<file path="src/rtl/multicycle_control_pkg.sv">
// Shared encodings for the multicycle controller: states, opcodes, datapath select codes.
// Latency: n/a (constants, types and one pure helper function only).
// Backpressure: n/a; memory stalls are handled by the FSM and its wait timer.
package multicycle_control_pkg;

    typedef enum logic [3:0] {
        FETCH  = 4'd0,
        DECODE = 4'd1,
        MEMADR = 4'd2,
        MEMRD  = 4'd3,
        MEMWB  = 4'd4,
        MEMWR  = 4'd5,
        EXEC   = 4'd6,
        ALUWB  = 4'd7,
        BRANCH = 4'd8,
        JUMP   = 4'd9,
        FAULT  = 4'd10
    } state_t;

    localparam logic [5:0] OP_RTYPE = 6'b000000;
    localparam logic [5:0] OP_LW    = 6'b100011;
    localparam logic [5:0] OP_SW    = 6'b101011;
    localparam logic [5:0] OP_BEQ   = 6'b000100;
    localparam logic [5:0] OP_J     = 6'b000010;

    localparam logic [1:0] ALUOP_ADD   = 2'b00;
    localparam logic [1:0] ALUOP_SUB   = 2'b01;
    localparam logic [1:0] ALUOP_FUNCT = 2'b10;

    // ALU operand B: register B, constant 4, sign-extended imm, imm shifted left by 2.
    localparam logic [1:0] SRCB_REG    = 2'b00;
    localparam logic [1:0] SRCB_FOUR   = 2'b01;
    localparam logic [1:0] SRCB_IMM    = 2'b10;
    localparam logic [1:0] SRCB_IMM_SH = 2'b11;

    // PC source: ALU result, ALUOut register, jump target.
    localparam logic [1:0] PCSRC_ALU    = 2'b00;
    localparam logic [1:0] PCSRC_ALUOUT = 2'b01;
    localparam logic [1:0] PCSRC_JUMP   = 2'b10;

    typedef struct packed {
        logic       pc_write;
        logic       i_or_d;
        logic       mem_read;
        logic       mem_write;
        logic       ir_write;
        logic       mem_to_reg;
        logic       reg_dst;
        logic       reg_write;
        logic       alu_src_a;
        logic [1:0] alu_src_b;
        logic [1:0] alu_op;
        logic [1:0] pc_source;
        logic       fault;
    } ctrl_t;

    // States that stall on MemReady and are watched by the wait timer.
    function automatic logic is_wait_state(input state_t s);
        return (s == FETCH) || (s == MEMRD) || (s == MEMWR);
    endfunction

endpackage

</file>
<file path="src/rtl/multicycle_control_mem_wait_timer.sv">
// Watchdog counting consecutive not-ready memory cycles; expired is combinational.
// Latency: expired asserts during the WAIT_LIMIT-th consecutive not-ready cycle.
// Backpressure: MemReady=1 clears the count and masks expiry, so a late completion wins.
module mem_wait_timer #(
    parameter int WAIT_LIMIT = 15
) (
    input  logic Clk,
    input  logic ResetN,
    input  logic clear,
    input  logic count,
    input  logic MemReady,
    output logic expired
);

    generate
        if (WAIT_LIMIT > 0) begin : g_watchdog
            localparam int CW = $clog2(WAIT_LIMIT + 1);
            localparam logic [CW-1:0] LIMIT_MAX = CW'(WAIT_LIMIT);
            localparam logic [CW-1:0] LIMIT_M1  = CW'(WAIT_LIMIT - 1);

            logic [CW-1:0] cnt;

            // Count stalled cycles; saturate at the limit so the count never wraps.
            always_ff @(posedge Clk or negedge ResetN) begin
                if (!ResetN) begin
                    cnt <= '0;
                end else if (clear || MemReady) begin
                    cnt <= '0;
                end else if (count && (cnt != LIMIT_MAX)) begin
                    cnt <= cnt + 1'b1;
                end
            end

            // The current stalled cycle is the limit cycle when the prior count is LIMIT-1.
            always_comb begin
                expired = count && !MemReady && (cnt >= LIMIT_M1);
            end
        end else begin : g_no_watchdog
            assign expired = 1'b0;
        end
    endgenerate

endmodule

</file>
<file path="src/rtl/multicycle_control.sv">
// Multicycle CPU control FSM (R-type/lw/sw/beq, optional j via MCCTRL_JUMP_EN) with memory watchdog.
// Latency: R-type 4, lw 5, sw 4, beq 3, j 3 cycles with zero-wait memory; outputs are Moore plus MemReady/Zero gating.
// Backpressure: FETCH/MEMRD/MEMWR hold while MemReady=0; WAIT_LIMIT stalled cycles force FAULT until reset.
import multicycle_control_pkg::*;

module multicycle_control #(
    parameter int WAIT_LIMIT = 15
) (
    input  logic       Clk,
    input  logic       ResetN,
    input  logic [5:0] Opcode,
    input  logic       Zero,
    input  logic       MemReady,
    output logic       PCWrite,
    output logic       IorD,
    output logic       MemRead,
    output logic       MemWrite,
    output logic       IRWrite,
    output logic       MemtoReg,
    output logic       RegDst,
    output logic       RegWrite,
    output logic       ALUSrcA,
    output logic       Fault,
    output logic [1:0] ALUSrcB,
    output logic [1:0] ALUOp,
    output logic [1:0] PCSource,
    output logic [3:0] State
);

    state_t state_q;
    state_t state_d;
    ctrl_t  ctrl;
    logic   wait_clear;
    logic   wait_count;
    logic   wait_expired;

    // Counter restarts on entry to a wait state and advances only while stalled in one.
    assign wait_clear = is_wait_state(state_d) && (state_d != state_q);
    assign wait_count = is_wait_state(state_q);

    mem_wait_timer #(
        .WAIT_LIMIT(WAIT_LIMIT)
    ) u_wait_timer (
        .Clk     (Clk),
        .ResetN  (ResetN),
        .clear   (wait_clear),
        .count   (wait_count),
        .MemReady(MemReady),
        .expired (wait_expired)
    );

    // State register; reset returns to FETCH and aborts any instruction in flight.
    always_ff @(posedge Clk or negedge ResetN) begin
        if (!ResetN) begin
            state_q <= FETCH;
        end else begin
            state_q <= state_d;
        end
    end

    // Next-state: a completing access beats the watchdog; FAULT is sticky.
    always_comb begin
        state_d = state_q;
        case (state_q)
            FETCH: begin
                if (MemReady)          state_d = DECODE;
                else if (wait_expired) state_d = FAULT;
            end
            DECODE: begin
                case (Opcode)
                    OP_RTYPE:     state_d = EXEC;
                    OP_LW, OP_SW: state_d = MEMADR;
                    OP_BEQ:       state_d = BRANCH;
`ifdef MCCTRL_JUMP_EN
                    OP_J:         state_d = JUMP;
`endif
                    default:      state_d = FAULT;
                endcase
            end
            MEMADR:  state_d = (Opcode == OP_LW) ? MEMRD : MEMWR;
            MEMRD: begin
                if (MemReady)          state_d = MEMWB;
                else if (wait_expired) state_d = FAULT;
            end
            MEMWB:   state_d = FETCH;
            MEMWR: begin
                if (MemReady)          state_d = FETCH;
                else if (wait_expired) state_d = FAULT;
            end
            EXEC:    state_d = ALUWB;
            ALUWB:   state_d = FETCH;
            BRANCH:  state_d = FETCH;
`ifdef MCCTRL_JUMP_EN
            JUMP:    state_d = FETCH;
`endif
            FAULT:   state_d = FAULT;
            default: state_d = FAULT;
        endcase
    end

    // Output decode; reset low forces every strobe off asynchronously.
    always_comb begin
        ctrl = '0;
        case (state_q)
            FETCH: begin
                ctrl.mem_read  = 1'b1;
                ctrl.alu_src_b = SRCB_FOUR;
                ctrl.alu_op    = ALUOP_ADD;
                ctrl.pc_source = PCSRC_ALU;
                ctrl.ir_write  = MemReady;
                ctrl.pc_write  = MemReady;
            end
            DECODE: begin
                ctrl.alu_src_b = SRCB_IMM_SH;
                ctrl.alu_op    = ALUOP_ADD;
            end
            MEMADR: begin
                ctrl.alu_src_a = 1'b1;
                ctrl.alu_src_b = SRCB_IMM;
                ctrl.alu_op    = ALUOP_ADD;
            end
            MEMRD: begin
                ctrl.mem_read = 1'b1;
                ctrl.i_or_d   = 1'b1;
            end
            MEMWB: begin
                ctrl.reg_write  = 1'b1;
                ctrl.mem_to_reg = 1'b1;
            end
            MEMWR: begin
                ctrl.mem_write = 1'b1;
                ctrl.i_or_d    = 1'b1;
            end
            EXEC: begin
                ctrl.alu_src_a = 1'b1;
                ctrl.alu_src_b = SRCB_REG;
                ctrl.alu_op    = ALUOP_FUNCT;
            end
            ALUWB: begin
                ctrl.reg_write = 1'b1;
                ctrl.reg_dst   = 1'b1;
            end
            BRANCH: begin
                ctrl.alu_src_a = 1'b1;
                ctrl.alu_src_b = SRCB_REG;
                ctrl.alu_op    = ALUOP_SUB;
                ctrl.pc_source = PCSRC_ALUOUT;
                ctrl.pc_write  = Zero;
            end
`ifdef MCCTRL_JUMP_EN
            JUMP: begin
                ctrl.pc_source = PCSRC_JUMP;
                ctrl.pc_write  = 1'b1;
            end
`endif
            FAULT:   ctrl.fault = 1'b1;
            default: ctrl = '0;
        endcase
        if (!ResetN) begin
            ctrl = '0;
        end
    end

    assign PCWrite  = ctrl.pc_write;
    assign IorD     = ctrl.i_or_d;
    assign MemRead  = ctrl.mem_read;
    assign MemWrite = ctrl.mem_write;
    assign IRWrite  = ctrl.ir_write;
    assign MemtoReg = ctrl.mem_to_reg;
    assign RegDst   = ctrl.reg_dst;
    assign RegWrite = ctrl.reg_write;
    assign ALUSrcA  = ctrl.alu_src_a;
    assign ALUSrcB  = ctrl.alu_src_b;
    assign ALUOp    = ctrl.alu_op;
    assign PCSource = ctrl.pc_source;
    assign Fault    = ctrl.fault;
    assign State    = state_q;

endmodule

</file>
<file path="config.mk">
export PLATFORM = ihp-sg13g2
export DESIGN_NAME = multicycle_control
export DESIGN_NICKNAME = d
export VERILOG_FILES = /design/src/rtl/multicycle_control_pkg.sv /design/src/rtl/multicycle_control_mem_wait_timer.sv /design/src/rtl/multicycle_control.sv
export SDC_FILE = /design/constraint.sdc
export NUM_CORES = 1
export LEC_CHECK = 0
export ABC_AREA = 1
export BUFFER_PORTS_ARGS = -buffer_cell sg13g2_buf_4
export CAP_MARGIN = 20
export CORE_AREA = 24 24 87 90
export DETAILED_ROUTE_END_ITERATION = 7
export DIE_AREA = 0 0 111 114
export PLACE_DENSITY = 0.72
export SYNTH_ARGS = -nofsm -noshare
export SYNTH_HDL_FRONTEND = slang
export SYNTH_SLANG_ARGS = --single-unit
</file>
<file path="constraint.sdc">
create_clock -name Clk -period 1.35 [get_ports Clk]
set_clock_uncertainty 0.15 [all_clocks]
set_input_delay 0 -clock Clk [delete_from_list [all_inputs] [get_ports Clk]]
set_output_delay 0 -clock Clk [all_outputs]
set_load 0.005 [all_outputs]
</file>
* Word level (Yosys, flattened, before mapping) *
Index checks and enable logic that the tools add are counted.
Widths: inputs -> output; s select.

storage, ports and cells
  register bits = 8
  latch bits = 0
  RAM bits = 0
  bits in read-only memories = 0
  output and inout port bits = 20
  logic and storage cells = 62
  memories kept = 0

operators by class
  add/subtract/negate cells = 1
  multiply operators = 0
  divide/modulo/power cells = 0
  order comparisons = 1
  equal/unequal tests = 16
  shift operators = 0
  multiplexer cells = 22
  bitwise operators = 0
  reduce and logical (&&, ||, !) cells = 20

operators with widths
  operator             number
  $pmux 4 s7           1
  $mux 4               6
  $eq 4x3->1 const B   5
  $pmux 4 s5           1
  $mux 16              1
  $eq 4x2->1 const B   3
  $eq 6x6->1 const B   2
  $pmux 4 s3           1
  $mux 1               10
  $eq 4x4->1 const B   2
  $logic_not 4->1      2
  $reduce_or 2->1      4
  $eq 6x3->1 const B   1
  $logic_not 6->1      1
  $reduce_or 3->1      2
  $logic_or 1x1->1     5
  $add 4x1->4 const B  1
  $eq 4x1->1 const B   1
  $ge 4x4->1 const B   1
  $logic_and 1x1->1    4
  $ne 4x4->1           1
  $ne 4x4->1 const B   1
  $mux 3               1
  $pmux 1 s2           1
  2 further kinds      2

* Depth between registers and ports, before layout *
  word-level depth = 14
  mapped depth = 15
  mapped depth without buffers = 15

* Cells and area by module *
Synthesis repeated with hierarchy kept, for this count alone.

unflattened totals
  cell total of the unflattened synthesis = 144
  area total of the unflattened synthesis = 1535.0 um^2

by module, submodules not included
  module              times used  cells an instance  area each (um^2)  seq. area each (um^2)
  multicycle_control  1           111                1085.0            196.0
  mem_wait_timer      1           33                 450.0             196.0

* Worst setup path before layout *
No wires, ideal clock.

  kind = flip-flop to flip-flop
  start = reg state_q[0], in the netlist State[0]
  end = reg u_wait_timer.g_watchdog.cnt[0]
  setup time = 121 ps
  arrival = 1101 ps
  required time = 1079 ps
  setup slack = -22 ps
  cell stages (with the launch flop) = 15
  cell sequence = dfrbpq_1 -> inv_1 -> nor2_2 -> nand2_2 -> nand3_1 -> nand2_2 -> nand2_2 -> nand2_1 -> nand2_2 -> nand2_2 -> xnor2_1 -> nand2_1 -> nand2_1 -> nand2_2 -> nor2b_1

on the way
  word-level cells in the longest chain between the ends = 14

ends and longest elaborated chain
  what                                                  RTL line                                                                      RTL
  start: declaration                                    multicycle_control.sv:30                                                      state_t state_q;
  start signal: assignment                              multicycle_control.sv:57                                                      state_q <= state_d;
  $eq 4x2->1 / $logic_not 4->1 (equally long branches)  multicycle_control_pkg.sv:59, multicycle_control.sv:64
  $logic_or 1x1->1 (2 in series)                        multicycle_control_pkg.sv:59                                                  return (s == FETCH) || (s == MEMRD) || (s == MEMWR);
  $logic_and 1x1->1 (2 in series)                       multicycle_control_mem_wait_timer.sv:36                                       expired = count && !MemReady && (cnt >= LIMIT_M1);
  $mux 4                                                multicycle_control.sv:67, multicycle_control.sv:83, multicycle_control.sv:88
  $mux 4 (on tied branches)                             multicycle_control.sv:66, multicycle_control.sv:82, multicycle_control.sv:87
  $pmux 4 s7 *                                          multicycle_control.sv:64                                                      case (state_q)
  net state_d[0]                                        multicycle_control.sv:31                                                      state_t state_d;
  $eq 4x2->1 / $logic_not 4->1 (equally long branches)  multicycle_control_pkg.sv:59
  $logic_or 1x1->1 (2 in series)                        multicycle_control_pkg.sv:59
  $logic_and 1x1->1 *                                   multicycle_control.sv:38                                                      assign wait_clear = is_wait_state(state_d) && (state_d != state_q);
  $logic_or 1x1->1 *                                    multicycle_control_mem_wait_timer.sv:27                                       end else if (clear || MemReady) begin
  $mux 4 / $reduce_bool 2->1 (equally long branches)    -
  end signal: assignment                                multicycle_control_mem_wait_timer.sv:30                                       cnt <= cnt + 1'b1;
  end: declaration                                      multicycle_control_mem_wait_timer.sv:21                                       logic [CW-1:0] cnt;

Mark *: on every way through the listed nets, which the timed path passes. The rest lies on a longest branch.
A chain may end at the register's enable or synchronous reset.

* Final worst setup path *
Ends and elaborated chain as after synthesis.

==> qor.yml <==
critical_path:
  slowest_delay_ns: 0.23
  crit_top_cell: "nand2_2"
  cp-end-kind: "flip-flop"
  r2r_end: "u_wait_timer.g_watchdog.cnt[0]"
  r2r_slack_ns: -0.11
  critPathSlowestCell: "dfrbpq_2"
  crit_fanout: 5
  cp_num_buf_inv: 1
  cp_data_required_time_ns: 1.23
  worstPathArrival_ns: 1.34
  crit_family: "simple AND/OR/NAND/NOR gates"
  reg2regPathDepth: 14
  r2r-start: "State[0]"
  cp-start-kind: "flip-flop"
  crit_chain: "inv_2, nor2_2, nand2_2, nand3_1, nand2_2, nand2_2, nand2_2, nand2_2, nand2_2, xnor2_1, nand2_1, nand2_2, nand2_2, nor2b_1"
  critPathKind: "flip-flop to flip-flop"
route:
  vias: 988
  wirelength_um: 3800
  drt_pre_antenna_iters: 4
  vias_per_cell: 4.89
  wl_per_cell_um: 18.8
  drc_errors: 0
  drtIter0Drc: 57
  antenna_left: 0
floorplan:
  fp-row-count: 16
  io_pins: 30
  dieHeight_um: 114
  dieArea_sq_um: 12700
  start_util_pct: 35.9
  n_tap_cell: 0
  core-area_sq_um: 3800
  dieWidth_um: 111
global_route:
  top_usage_layer: "Metal2"
  globalRoutemetal3Util_pct: 6.34
  grt-ovfl-total: 0
  grt_max_degree: 9
  use_metal4_pct: 0
  metal2_usage_pct: 12.0
  grt_util_all_layers_pct: 4.39
  grt_pass1_vias: 1035
  grt_pass1_wl_um: 6210
  antenna_found_initial: 0
clocking:
  cts_max_level: 1
  path_clk_slew_ns: 0.05
  cts_tree: "built"
  cts_sinks: 8
  clk_path_buf_depth: 2
  clk_latency_ns: 0.15
  cts_buffers: 3
  root_buffer: "buf_2"
cells_and_area:
  area_growth_pct: 62.8
  drive_above_1_share_pct: 31.7
  diodes: 0
  nets: 213
  utilization_pct: 58.5
logic_synthesis:
  ys_types: 22
  syn_area_sq_um: 1370
  synthCells: 124
  ys_seq_area_share_pct: 28.7
  syn_area_per_cell_sq_um: 11.0
  syn_nets: 134
  ys_ff_latch: 8
  synth_warnings: 1
pwr:
  p_leak_nw: 113
  switching_power_mw: 0.682
  p_per_area_nw_per_um2: 780
  p_clk_share_pct: 5.7
  vdd_drop_max_v: 0.00520
  p_int_mw: 1.05
  power.share.combinational_pct: 66.1
  pwr-share-seq_pct: 28.2
  swShare_pct: 39.3
sta:
  finalCritPeriodShare_pct: 108
  drv_slew: 0
  setup-violations-final: 6
  maxSlewHeadroom_pct: 90.8
  fmax_ghz: 0.683
  rsz0062_at_grt: "true"
  worstMarginPinSlew_ns: 0.230
  setup_slack_ns: -0.114
  drv_fanout: 0
  period_needed_ns: 1.46
  hold_violations: 0
  fin_setup_tns_ns: -0.504
worst_hold_path:
  hold_depth: 4
  hold_path.class: "input pin to flip-flop"
  whs_endpoint: "State[0]"
  hold_start: "MemReady"
placement:
  dp_hpwl_um: 3080
  place_congestion: 0.519
  io_buffer_count: 28
status:
  status: "finished with violations"
  violations: "setup timing"
run:
  drv_cap: 0
-- Yosys cell counts --
cell,instances,share of area [%]
nor3_1,2,1.3
a21oi_1,4,2.7
nand2_2,9,7.2
nor2b_1,8,5.3
tielo,1,0.53
o21ai_1,3,2.0
nand3_1,11,7.3
inv_1,16,6.4
nand2_1,17,9.0
nor2b_2,1,0.93
inv_2,1,0.53
buf_1,2,1.1
nand2b_1,3,2.0
nand3b_1,2,1.9
nand4_1,1,0.80
inv_4,1,0.80
nor4_1,1,0.80
nor2_1,25,13
dfrbpq_1,8,29
a21o_1,1,0.93
xnor2_1,4,4.2
nor2_2,3,2.4
-- cells by family after synthesis --
logic type | Yosys count | share of synthesized area, %
AO/OA/AOI/OAI | 8 | 5.58
XOR/XNOR | 4 | 4.25
flip-flops | 8 | 28.7
AND/OR/NAND/NOR | 83 | 52.2
buffers and inverters | 20 | 8.76
other | 1 | 0.531
-- registers in the layout (all words and copies together) (netlist names) --
register and count:
u_wait_timer.g_watchdog.cnt 4, State 4
-- layer usage --
layer	wire length [um]	vias up
Metal5	0	-
Metal4	70	0
Metal3	1500	16
Metal2	2230	427
Metal1	-	545
-- power groups by stage --
| stage | clock network, mW | registers, mW | logic (mW) |
|---|---|---|---|
| finish | 0.0995 | 0.489 | 1.15 |
| global route | 0.116 | 0.491 | 1.29 |
| CTS | 0.107 | 0.486 | 1.13 |
| detailed placement | 0 | 0.479 | 0.980 |
| global placement | 0 | 0.478 | 0.956 |
| floorplan | 0 | 0.480 | 0.531 |
-- layout make-up --
| class | count | area [sq um] |
|---|---|---|
| fillers | 232 | 1580 |
| multi-input cells | 95 | 887 |
| repair buffers | 76 | 784 |
| flip-flops and latches | 8 | 399 |
| inverters | 18 | 112 |
| clock buffers | 4 | 34.5 |
| tie cells | 1 | 7.26 |
-- layout by cell type (no fill, tap or decap) --
| master | synthesis | layout |
|---|---|---|
| buf_8 | 0 | 2 |
| nand4_1 | 1 | 1 |
| inv_2 | 1 | 2 |
| nand3_1 | 11 | 11 |
| nor4_1 | 1 | 1 |
| nor2b_1 | 8 | 7 |
| buf_2 | 0 | 4 |
| nand2b_1 | 3 | 3 |
| nor2_1 | 25 | 20 |
| dfrbpq_1 | 8 | 4 |
| buf_1 | 2 | 47 |
| nand2_1 | 17 | 12 |
| tielo | 1 | 1 |
| nor3_1 | 2 | 2 |
| nor2b_2 | 1 | 2 |
| buf_4 | 0 | 26 |
| xnor2_1 | 4 | 4 |
| o21ai_1 | 3 | 3 |
| inv_1 | 16 | 14 |
| nand3b_1 | 2 | 2 |
| dlygate4sd3_1 | 0 | 1 |
| inv_4 | 1 | 2 |
| dfrbpq_2 | 0 | 4 |
| nand2_2 | 9 | 14 |
| a21oi_1 | 4 | 4 |
| nor2_2 | 3 | 8 |
| a21o_1 | 1 | 1 |
-- worst min-delay path, delay by kind of cell --
kind / cells / cell delay (ns)
compound gates: 1 / 0.08
buf+inv: 1 / 0.08
simple gates: 2 / 0.12
-- worst max-delay path by stage --
stage,start,to,slack (ns),depth (start not counted)
after floorplan,State[2],u_wait_timer.g_watchdog.cnt[0],0.03,14
after CTS,State[0],u_wait_timer.g_watchdog.cnt[1],-0.08,14
after global placement,State[2],u_wait_timer.g_watchdog.cnt[3],-0.10,14
final,State[0],u_wait_timer.g_watchdog.cnt[0],-0.11,14
after detailed placement,State[2],u_wait_timer.g_watchdog.cnt[1],-0.14,14
after global routing,State[0],u_wait_timer.g_watchdog.cnt[0],-0.24,14
-- timing repair --
action,4_1_cts,5_1_grt
setup buffers,17,5
hold endpoints to repair,4,0
endpoints found under the setup margin,6,10
gates resized for setup,12,7
cloned,0,0
hold buffers,1,0
pin swaps,10,9
-- per-stage QoR --
| step | std cells | worst slack (ns) | area (sq um) | hold WS, ns | power [mW] |
|---|---|---|---|---|---|
| final | 202 | -0.114 | 2220 | 0.0314 | 1.73 |
| after global routing | 202 | -0.236 | 2220 | 0.0323 | 1.89 |
| after CTS | 202 | -0.0754 | 2200 | 0.00371 | 1.72 |
| after detailed placement | 181 | -0.144 | 1990 | 0.0766 | 1.46 |
| after global placement | 181 | -0.105 | 1990 | 0.0772 | 1.43 |
| after floorplan | 124 | 0.0321 | 1370 | -0.0824 | 1.01 |
(Power assumes the default switching activity.)
